### src/rtl/writeback_unit.sv
// writeback_unit: merges load and buffered ALU results onto the register write port and tracks pending destinations
module writeback_unit #(
  parameter int FIFO_DEPTH = 4,
  parameter int NUM_REGS = 32
) (
  input  logic                              clk,
  input  logic                              reset,
  input  logic                              alu_valid,
  output logic                              alu_ready,
  input  logic [4:0]                        alu_rd,
  input  logic [31:0]                       alu_result,
  input  logic                              load_valid,
  input  logic [4:0]                        load_rd,
  input  logic [31:0]                       load_data,
  input  logic                              issue_valid,
  input  logic [4:0]                        issue_rd,
  input  logic [4:0]                        rs_1,
  input  logic [4:0]                        rs_2,
  output logic                              rs1_pending,
  output logic                              rs2_pending,
  output logic [4:0]                        register_write,
  output logic [31:0]                       write_data,
  output logic                              register_write_enable,
  output logic [$clog2(FIFO_DEPTH+1)-1:0]   fifo_count
);
  localparam int AW = $clog2(FIFO_DEPTH);
  localparam int CW = $clog2(FIFO_DEPTH+1);
  logic [4:0]          fifo_rd [FIFO_DEPTH];
  logic [31:0]         fifo_data [FIFO_DEPTH];
  logic [AW-1:0]       wr_ptr, rd_ptr;
  logic                push, pop, sel_valid, write;
  logic [4:0]          sel_rd;
  logic [31:0]         sel_data;
  logic [NUM_REGS-1:0] pending, set_mask, clr_mask;
  always_comb begin
    alu_ready = fifo_count != CW'(FIFO_DEPTH);
    push = alu_valid && alu_ready;
    pop = !load_valid && fifo_count != '0;
    sel_valid = load_valid || pop;
    sel_rd = load_valid ? load_rd : fifo_rd[rd_ptr];
    sel_data = load_valid ? load_data : fifo_data[rd_ptr];
    write = sel_valid && sel_rd != '0;
    set_mask = (issue_valid && issue_rd != '0) ? NUM_REGS'(1) << issue_rd : '0;
    clr_mask = register_write_enable ? NUM_REGS'(1) << register_write : '0;
    rs1_pending = pending[rs_1];
    rs2_pending = pending[rs_2];
  end
  always_ff @(posedge clk)
    if (push) begin
      fifo_rd[wr_ptr] <= alu_rd;
      fifo_data[wr_ptr] <= alu_result;
    end
  // set is applied after clear so a same-edge re-issue keeps the bit
  always_ff @(posedge clk) begin
    if (reset) begin
      wr_ptr <= '0;
      rd_ptr <= '0;
      fifo_count <= '0;
      pending <= '0;
      register_write_enable <= 1'b0;
      register_write <= '0;
      write_data <= '0;
    end else begin
      if (push) wr_ptr <= wr_ptr + 1'b1;
      if (pop) rd_ptr <= rd_ptr + 1'b1;
      fifo_count <= fifo_count + CW'(push) - CW'(pop);
      pending <= (pending & ~clr_mask) | set_mask;
      register_write_enable <= write;
      if (write) begin
        register_write <= sel_rd;
        write_data <= sel_data;
      end
    end
  end
endmodule

### config.mk
export PLATFORM = ihp-sg13g2
export DESIGN_NAME = writeback_unit
export DESIGN_NICKNAME = d
export VERILOG_FILES = /design/src/rtl/writeback_unit.sv
export SDC_FILE = /design/constraint.sdc
export NUM_CORES = 1
export LEC_CHECK = 0
export BUFFER_PORTS_ARGS = -buffer_cell sg13g2_buf_2
export CORE_AREA = 30 30 282 222
export CTS_CLUSTER_DIAMETER = 120
export DETAILED_ROUTE_END_ITERATION = 10
export DIE_AREA = 0 0 312 252
export PLACE_DENSITY = 0.74
export SYNTH_ARGS = -nofsm -noshare
export SYNTH_HDL_FRONTEND = slang
export SYNTH_SLANG_ARGS = --single-unit
export TNS_END_PERCENT = 20
### constraint.sdc
create_clock -name clk -period 2 [get_ports clk]
set_input_delay 0.4 -clock clk [delete_from_list [all_inputs] [get_ports clk]]
set_output_delay 0.4 -clock clk [all_outputs]
set_load 0.02 [all_outputs]
==> results.tsv, run 1 <==
stage	metric	value	unit
critical_path	reg-to-reg setup timing slack	0.18	ns
synthesis	Cells after Synth	853	
worst_hold_path	Hold Path Sink	write_data[5]	
placement	Port-buffer cells	137	
critical_path	reg2reg path depth	9	
global_routing	largest net degree at the start of global routing	9	
clocking	CTS resizes	0	
drt	drt initial violations	411	
die	Die Area	78600	µm²
die	Die Height	252	µm
timing	crit path time final	1.82	ns
critical_path	Setup crit start kind	flip-flop	
drt	First-pass DRT Iterations	4	
drt	DR WL Metal3	19400	µm
synthesis	Synth Register Bits	227	
cells_and_area	Post-layout nets	1355	
pwr	Pleak	1600	nW
drt	DR vias/cell	5.90	
timing	Fin. Hold Viols	0	
placement	GP Congestion	0.524	
worst_hold_path	worst hold path depth	2	
worst_hold_path	hold path start	write_data[5]	
timing	Worst slew margin	82.3	%
cells_and_area	area grow syn2layout	21.4	%
drt	Avg WL per Cell	32.5	µm
critical_path	reg2reg end	write_data[2]	
die	I/O pin total	138	
clocking	# H-tree levels	3	
job	Max Cap Viol	0	
die	row count	50	
timing	RSZ-0062 raised after global routing	false	
die	tapcell count	0	
clocking	CTS clk-pin slew, worst paths	0.03	ns
timing	Worst Max-Slew Pin Slew	0.443	ns
critical_path	WP data arrival	1.98	ns
drt	Routed WL	41100	µm
cells_and_area	final core utilization	51.7	%
pwr	pwr/cell area	597	nW/µm²
die	Starting Density	42.5	%
clocking	clock sinks	227	
timing	Final setup viols	0	
pwr	VDD IR-drop max	15500	µV
timing	Clock Skew	0.00997	ns
clocking	Clock Latency Late Sink	0.29	ns
cells_and_area	area of the multi-input gates	8190	µm²
drt	wire length on Metal4	693	µm
drt	Post-route DRC	0	
global_routing	number of global-route vias before repair	8200	
cells_and_area	Inserted Diodes	0	
cells_and_area	Fillers	2549	
worst_hold_path	HP Class	flip-flop to flip-flop	
die	core area	47500	µm²
clocking	CTS buffer count	38	
timing	setup TNS	0	ns
timing	fmax	549	MHz
synthesis	synth unique cells	34	
critical_path	WS Path Type	flip-flop to flip-flop	
global_routing	first-pass GRT wire length	61500	µm
drt	Final ANT Viol Nets	0	
timing	max-fanout violation count	0	
placement	Post-DP HPWL	32200	µm
cells_and_area	commonest non-fill, non-tap cells in the layout	dfrbpq_1, tiehi, mux2_1, buf_2	
global_routing	total gr overflow	0	
clocking	CTS hold repair buffers	0	
clocking	Setup Buffers After CTS	0	
synthesis	Seq/Total Area, Yosys	55.0	%
global_routing	GRT Util Overall	6.72	%
drt	Metal2 WL	21000	µm
critical_path	CP Capture Type	flip-flop	
clocking	maximum root-to-sink buffer count	3	
die	DIE WIDTH	312	µm
clocking	CTS tree	done	
outcome	status	completed	
cells_and_area	Seq. cell area	11100	µm²
synthesis	synthesis warning total	1	
critical_path	Data required, critical path	2.16	ns
drt	routed vias	7453	
clocking	clock root cell	buf_8	
synthesis	Mapped Area	20200	µm²
synthesis	syn_area_per_cell	23.7	µm²
cells_and_area	share of cells above drive strength 1	15.4	%
timing	final worst-path cycle share	91.0	%
timing	Final Max Tran Viols	0	
global_routing	initial antenna violation count	0	
critical_path	Crit Path Max Fanout	8	
==> cells in the mapped netlist (all sizes together) <==
library cell / count / area [µm²]
dfrbpq: 227 / 11100
or2: 2 / 18.1
mux4: 54 / 2060
mux2: 188 / 3410
and2: 3 / 27.2
nor2b: 7 / 63.5
nand4: 32 / 348
xor2: 2 / 29.0
nand3: 6 / 54.4
tiehi: 1 / 7.26
inv: 7 / 38.1
nand2b: 19 / 178
nor4: 2 / 32.7
nor3: 12 / 116
nand3b: 1 / 12.7
o21ai: 55 / 499
buf: 74 / 869
nor2: 44 / 327
or4: 1 / 14.5
nand2: 71 / 515
a22oi: 21 / 228
a221oi: 2 / 29.0
xnor2: 4 / 58.1
a21oi: 18 / 169
==> flip-flops by register name, summed over array words and instances (netlist names), named ones only <==
signal	cells
write_data	32
rd_ptr	2
fifo_data	128
wr_ptr	2
register_write_enable	1
register_write	5
fifo_count	3
fifo_rd	20
pending	32
==> per-stage QoR <==
stage,hold slack [ns],power [mW],area (µm²),instances,setup WS (ns)
6_report,0.292,14.7,24600,1263,0.180
5_1_grt,0.275,15.1,24600,1263,0.0282
4_1_cts,0.274,14.7,24600,1263,0.185
3_5_place_dp,0.289,10.6,22800,1221,0.0975
3_3_place_gp,0.283,10.5,22800,1221,0.191
2_1_floorplan,0.258,9.95,21900,1079,0.279
==> power by group <==
| group | switching (mW) | internal (mW) |
|---|---|---|
| Sequential | 0.452 | 7.70 |
| Combinational | 1.05 | 1.36 |
| Clock | 1.37 | 2.72 |
==> cell families after synthesis <==
family                 Yosys count  share of synthesized area, %
flip-flops                     227                          55.0
buffers and inverters           81                          4.49
AO/OA/AOI/OAI                   96                          4.57
AND/OR/NAND/NOR                200                          8.44
XOR/XNOR                         6                         0.431
other                            1                        0.0359
multiplexers                   242                          27.1
==> layout make-up <==
cell class	count	area share, %
clock buffer	42	6.96
timing repair buffer	216	7.54
multi-input combinational	544	33.4
sequential	227	45.3
inverter	7	0.155
tie	227	6.71
==> worst max-delay path, cell delays in order, from the launching register on <==
cell and delay, ns:
dfrbpq_1 0.28, buf_1 0.18, mux2_2 0.21, nor3_2 0.10, o21ai_1 0.14, or4_1 0.33
buf_1 0.15, buf_1 0.16, nand4_1 0.07, o21ai_1 0.06
==> worst max path at each step <==
stage / from / to / slack (ns) / cells past startpoint
finish: flip-flop / write_data[2] / 0.18 / 9
global route: flip-flop / write_data[29] / 0.03 / 9
CTS: flip-flop / write_data[29] / 0.19 / 9
detailed placement: load_valid / write_data[10] / 0.1 / 9
global placement: load_valid / write_data[9] / 0.19 / 9
floorplan: rs_2[0] / rs2_pending / 0.28 / 4
==> layer usage <==
metal   vias to the layer above  track usage, %  share of wire [%]
Metal5                        -               0                  0
Metal4                        0               0                1.7
Metal3                      130            11.6                 47
Metal2                     3391            15.7                 51
Metal1                     3932               -                  -
No activity file was read; power rests on OpenSTA's default activity.
==> run 2: changes to the inputs <==
clock period = 2.2 ns   (was 2 ns; I/O delays follow)
==> results.tsv, run 2 (synthesis gave the netlist of run 1 again) <==
stage	metric	value	unit	change
critical_path	CP Capture Type	flip-flop		unchanged
die	tapcell count	0		unchanged
cells_and_area	Top Registers	fifo_data (128), pending (32), write_data (32)		unchanged
cells_and_area	share of cells above drive strength 1	15.2	%	was 15.4%
clocking	maximum root-to-sink buffer count	3		unchanged
global_routing	GRT Util Overall	6.78	%	was 6.72%
clocking	CTS hold repair buffers	0		unchanged
worst_hold_path	HP Class	flip-flop to flip-flop		unchanged
critical_path	Data required, critical path	2.35	ns	was 2.16 ns
cells_and_area	commonest non-fill, non-tap cells in the layout	dfrbpq_1, tiehi, mux2_1, buf_2		unchanged
die	Die Area	78600	µm²	unchanged
timing	Clock Skew	0.00748	ns	was 0.00997 ns
global_routing	initial antenna violation count	0		unchanged
timing	Worst Max-Slew Pin Slew	0.440	ns	was 0.443 ns
critical_path	reg2reg path depth	9		unchanged
placement	Port-buffer cells	137		unchanged
worst_hold_path	Hold Path Sink	write_data[5]		unchanged
pwr	VDD IR-drop max	4350	µV	was 15500 µV
clocking	# H-tree levels	3		unchanged
die	core area	47500	µm²	unchanged
clocking	Clock Latency Late Sink	0.28	ns	was 0.29 ns
drt	wire length on Metal4	695	µm	was 693 µm
timing	crit path time final	2.03	ns	was 1.82 ns
placement	Post-DP HPWL	32500	µm	was 32200 µm
cells_and_area	Post-layout nets	1352		was 1355
timing	Final Max Tran Viols	0		unchanged
global_routing	first-pass GRT wire length	62200	µm	was 61500 µm
drt	Avg WL per Cell	32.7	µm	was 32.5 µm
critical_path	Worst Path Buf+Inv	3		unchanged
cells_and_area	Inserted Diodes	0		unchanged
timing	setup TNS	0	ns	unchanged
die	row count	50		unchanged
outcome	status	completed		unchanged
timing	final worst-path cycle share	92.5	%	was 91.0%
global_routing	number of global-route vias before repair	8406		was 8200
clocking	CTS tree	done		unchanged
clocking	clock root cell	buf_8		unchanged
worst_hold_path	hold path start	write_data[5]		unchanged
drt	Post-route DRC	0		unchanged
drt	Routed WL	41200	µm	was 41100 µm
critical_path	Setup crit start kind	flip-flop		unchanged
timing	fmax	491	MHz	was 549 MHz
die	I/O pin total	138		unchanged
drt	Metal2 WL	20900	µm	was 21000 µm
worst_hold_path	worst hold path depth	2		unchanged
clocking	CTS resizes	0		unchanged
critical_path	crit path cell chain	buf_1 > mux2_1 > nor3_1 > nor2_2 > nor4_2 > nor2_2 > buf_1 > buf_1 > o21ai_1		was buf_1 > mux2_2 > nor3_2 > o21ai_1 > or4_1 > buf_1 > buf_1 > nand4_1 > o21ai_1
global_routing	total gr overflow	0		unchanged
pwr	pwr/cell area	543	nW/µm²	was 597 nW/µm²
clocking	CTS clk-pin slew, worst paths	0.02	ns	was 0.03 ns
die	Die Height	252	µm	unchanged
critical_path	WP data arrival	2.19	ns	was 1.98 ns
critical_path	cell mode on critical path	buf_1		unchanged
clocking	Setup Buffers After CTS	0		unchanged
critical_path	CP max-delay cell	dfrbpq_1		was or4_1
timing	RSZ-0062 raised after global routing	false		unchanged
pwr	Pwr Total	13.3	mW	was 14.7 mW
timing	Final setup viols	0		unchanged
drt	Final ANT Viol Nets	0		unchanged
drt	DR vias/cell	5.98		was 5.90
clocking	clock sinks	227		unchanged
drt	DR WL Metal3	19600	µm	was 19400 µm
critical_path	WS Path Type	flip-flop to flip-flop		unchanged
drt	First-pass DRT Iterations	4		unchanged
timing	max-fanout violation count	0		unchanged
critical_path	cell family with most CP delay	simple AND/OR/NAND/NOR gates		unchanged
critical_path	Crit Path Max Fanout	7		was 8
cells_and_area	area grow syn2layout	21.2	%	was 21.4%
cells_and_area	Top reg by flops	fifo_data		unchanged
die	DIE WIDTH	312	µm	unchanged
placement	GP Congestion	0.525		was 0.524
drt	routed vias	7535		was 7453
drt	drt initial violations	390		was 411
timing	Worst slew margin	82.5	%	was 82.3%
timing	Fin. Hold Viols	0		unchanged
die	Starting Density	42.5	%	unchanged
critical_path	reg-to-reg setup timing slack	0.17	ns	was 0.18 ns
clocking	CTS buffer count	38		unchanged
global_routing	largest net degree at the start of global routing	9		unchanged
critical_path	reg2reg end	write_data[18]		was write_data[2]
cells_and_area	Largest register FFs	128		unchanged
pwr	Pleak	1600	nW	about the same
critical_path	max incr delay on CP	0.30	ns	was 0.33 ns
job	Max Cap Viol	0		unchanged
-- run 2: cell type report --
type,instances,area [µm²]
clock buffers,42,1710
fillers,2555,23000
inverters,7,38.1
multi-input cells,544,8190
flip-flops and latches,227,11100
tie cells,227,1650
repair buffers,213,1810
-- run 2: worst reg2reg max path: stages, from the launching register on --
cell and delay (ns):
dfrbpq_1 0.30, buf_1 0.25, mux2_1 0.21, nor3_1 0.13
nor2_2 0.11, nor4_2 0.25, nor2_2 0.19, buf_1 0.17
buf_1 0.17, o21ai_1 0.12
-- run 2: routing by layer --
metal	vias up	GRT usage [%]	share of wire, %
Metal5	-	0	0.034
Metal3	110	11.8	48
Metal2	3490	15.6	51
Metal4	4	0.107	1.7
Metal1	3931	-	-
-- run 2: where the power goes --
part           internal, mW  switching, mW  total [mW]
Sequential             7.00          0.413        7.41
Clock                  2.47           1.23        3.71
Combinational          1.23          0.956        2.19
Total                  10.7           2.60        13.3
-- run 2: how the worst max path moves through the flow --
stage               start        endpoint  slack, ns  cells past startpoint
2_1_floorplan     rs_2[0]     rs2_pending       0.40                      4
3_3_place_gp   load_valid  write_data[14]       0.20                     10
3_5_place_dp   load_valid  write_data[18]       0.14                     11
4_1_cts         flip-flop  write_data[18]       0.20                      9
5_1_grt         flip-flop   write_data[1]       0.02                      9
6_report        flip-flop  write_data[18]       0.17                      9
-- run 2: stage by stage --
step / utilization [%] / setup WS, ns / hold WS [ns] / area (µm²) / std cells
final: 51.6 / 0.165 / 0.293 / 24500 / 1260
after global routing: 51.6 / 0.0171 / 0.304 / 24500 / 1260
after CTS: 51.6 / 0.196 / 0.295 / 24500 / 1260
after detailed placement: 48.0 / 0.136 / 0.287 / 22800 / 1218
after global placement: 48.0 / 0.203 / 0.281 / 22800 / 1218
after floorplan: - / 0.399 / 0.258 / 21900 / 1079
==> run 3: changes to the inputs <==
CORE_AREA = 18 18 270 210   (was 30 30 282 222)
DIE_AREA = 0 0 288 228   (was 0 0 312 252)
PLACE_DENSITY = unset   (was 0.74)
==> results.tsv, run 3 (synthesis gave the netlist of run 1 again) <==
stage	metric	value	unit	change
clocking	Clock Latency Late Sink	0.29	ns	was 0.28 ns
timing	RSZ-0062 raised after global routing	false		unchanged
drt	Post-route DRC	0		unchanged
critical_path	crit path cell chain	buf_1 > buf_1 > mux4_1 > mux2_1 > nand4_1 > o21ai_1		was buf_1 > mux2_1 > nor3_1 > nor2_2 > nor4_2 > nor2_2 > buf_1 > buf_1 > o21ai_1
timing	Final setup viols	0		unchanged
timing	fmax	542	MHz	was 491 MHz
critical_path	Crit Path Max Fanout	8		was 7
clocking	CTS clk-pin slew, worst paths	0.02	ns	about the same
drt	DR vias/cell	5.75		was 5.98
clocking	maximum root-to-sink buffer count	3		unchanged
global_routing	GRT Util Overall	7.67	%	was 6.78%
cells_and_area	Largest register FFs	128		unchanged
cells_and_area	area grow syn2layout	21.2	%	about the same
placement	Post-DP HPWL	30200	µm	was 32500 µm
timing	final worst-path cycle share	83.9	%	was 92.5%
drt	First-pass DRT Iterations	4		unchanged
placement	DP Cell Count	1216		was 1218
critical_path	reg2reg path depth	6		was 9
placement	GP Congestion	0.504		was 0.525
critical_path	Data required, critical path	2.36	ns	was 2.35 ns
pwr	Clk pwr share	28.0	%	was 27.9%
clocking	CTS resizes	0		unchanged
critical_path	reg-to-reg setup timing slack	0.35	ns	was 0.17 ns
die	Die Height	228	µm	was 252 µm
die	row count	50		unchanged
pwr	Int Power	10.7	mW	about the same
cells_and_area	Inserted Diodes	0		unchanged
placement	Cell Area, Placed	22800	µm²	about the same
pwr	Flop pwr share	55.8	%	was 55.7%
drt	routed vias	7237		was 7535
clocking	Setup Buffers After CTS	0		unchanged
clocking	clock sinks	227		unchanged
critical_path	WS Path Type	flip-flop to flip-flop		unchanged
placement	Place WS	0.276	ns	was 0.136 ns
clocking	CTS tree	done		unchanged
global_routing	first-pass GRT wire length	58700	µm	was 62200 µm
drt	DR WL Metal3	19000	µm	was 19600 µm
critical_path	CP endpoint	write_data[22]		was write_data[18]
die	Starting Density	42.5	%	unchanged
pwr	VDD IR-drop max	10500	µV	was 4350 µV
critical_path	reg2reg end	write_data[22]		was write_data[18]
pwr	pwr/cell area	542	nW/µm²	was 543 nW/µm²
drt	Avg WL per Cell	30.6	µm	was 32.7 µm
critical_path	CP max-delay cell	buf_1		was dfrbpq_1
timing	Clock Skew	0.0100	ns	was 0.00748 ns
placement	Port-buffer cells	137		unchanged
cells_and_area	commonest non-fill, non-tap cells in the layout	dfrbpq_1, tiehi, mux2_1, buf_2, nand2_1		was dfrbpq_1, tiehi, mux2_1, buf_2
critical_path	Setup crit start kind	flip-flop		unchanged
pwr	Switching Share	19.4	%	was 19.6%
global_routing	initial antenna violation count	0		unchanged
critical_path	CP Capture Type	flip-flop		unchanged
die	DIE WIDTH	288	µm	was 312 µm
cells_and_area	Top reg by flops	fifo_data		unchanged
pwr	Combinational Power Share	16.2	%	was 16.4%
timing	Final WS setup	0.353	ns	was 0.165 ns
cells_and_area	Finished Layout Cells	1258		was 1260
cells_and_area	Fillers	2548		was 2555
drt	Routed WL	38500	µm	was 41200 µm
clocking	clock root cell	buf_8		unchanged
timing	worst hold slack	0.293	ns	about the same
global_routing	largest net degree at the start of global routing	9		unchanged
clocking	CTS hold repair buffers	0		unchanged
drt	drt initial violations	234		was 390
die	I/O pin total	138		unchanged
cells_and_area	share of cells above drive strength 1	15.6	%	was 15.2%
drt	Metal2 WL	19400	µm	was 20900 µm
pwr	Pwr Total	13.3	mW	about the same
clocking	CTS buffer count	38		unchanged
timing	crit path time final	1.85	ns	was 2.03 ns
cells_and_area	Post-layout nets	1350		was 1352
worst_hold_path	HP Class	flip-flop to flip-flop		unchanged
outcome	status	completed		unchanged
pwr	Sw Pwr	2.57	mW	was 2.60 mW
timing	max-fanout violation count	0		unchanged
cells_and_area	Top Registers	fifo_data (128), pending (32), write_data (32)		unchanged
timing	Fin. Hold Viols	0		unchanged
pwr	Pleak	1600	nW	about the same
drt	wire length on Metal4	93	µm	was 695 µm
timing	Worst Max-Slew Pin Slew	0.434	ns	was 0.440 ns
critical_path	cell mode on critical path	buf_1		unchanged
global_routing	number of global-route vias before repair	8228		was 8406
timing	Final Max Tran Viols	0		unchanged
die	Die Area	65700	µm²	was 78600 µm²
cells_and_area	final non-filler cell area	24500	µm²	about the same
clocking	# H-tree levels	3		unchanged
timing	setup TNS	0	ns	unchanged
die	tapcell count	0		unchanged
critical_path	WP data arrival	2.01	ns	was 2.19 ns
cells_and_area	final core utilization	51.6	%	about the same
critical_path	max incr delay on CP	0.42	ns	was 0.30 ns
worst_hold_path	worst hold path depth	2		unchanged
die	core area	47500	µm²	unchanged
timing	Worst slew margin	82.7	%	was 82.5%
job	Max Cap Viol	0		unchanged
drt	Final ANT Viol Nets	0		unchanged
global_routing	total gr overflow	0		unchanged
==> run 3: changes by cell type in the layout (fill, tap and decap cells not counted) <==
| cell | before | now |
|---|---|---|
| buf_2 | 141 | 145 |
| buf_1 | 71 | 65 |
==> run 3: how the worst min path moves through the flow <==
stage,start,endpoint,slack [ns]
floorplan,pending[0],pending[0],0.26
global placement,write_data[30],write_data[30],0.29
detailed placement,write_data[16],write_data[16],0.29
CTS,write_data[16],write_data[16],0.29
global route,write_data[16],write_data[16],0.30
finish,write_data[27],write_data[27],0.29
==> run 3: power groups by stage <==
stage | Sequential, mW | Clock [mW] | Combinational (mW)
3_3_place_gp | 7.46 | 0 | 2.14
2_1_floorplan | 7.37 | 0 | 1.67
3_5_place_dp | 7.47 | 0 | 2.15
5_1_grt | 7.51 | 3.91 | 2.33
6_report | 7.41 | 3.71 | 2.15
4_1_cts | 7.42 | 3.76 | 2.16
==> run 3: routing by layer <==
| metal | vias up | GRT usage, % | share of wire (%) |
|---|---|---|---|
| Metal3 | 30 | 13.8 | 49 |
| Metal5 | - | 0 | 0 |
| Metal4 | 0 | 0 | 0.24 |
| Metal1 | 3927 | - | - |
| Metal2 | 3280 | 17.2 | 50 |
==> run 3: cell type report <==
type	instances	area (µm²)	area share, %
flip-flops and latches	227	11100	45.4
repair buffers	211	1800	7.35
clock buffers	42	1710	6.97
inverters	7	38.1	0.155
multi-input cells	544	8190	33.4
tie cells	227	1650	6.72
==> run 3: critical path: cells and delay by family (launching register included) <==
| family | cells | cell delay (ns) |
|---|---|---|
| multiplexers | 2 | 0.44 |
| buffers and inverters | 2 | 0.78 |
| flip-flops | 1 | 0.31 |
| AND/OR/NAND/NOR | 1 | 0.13 |
| AO/OA/AOI/OAI | 1 | 0.06 |
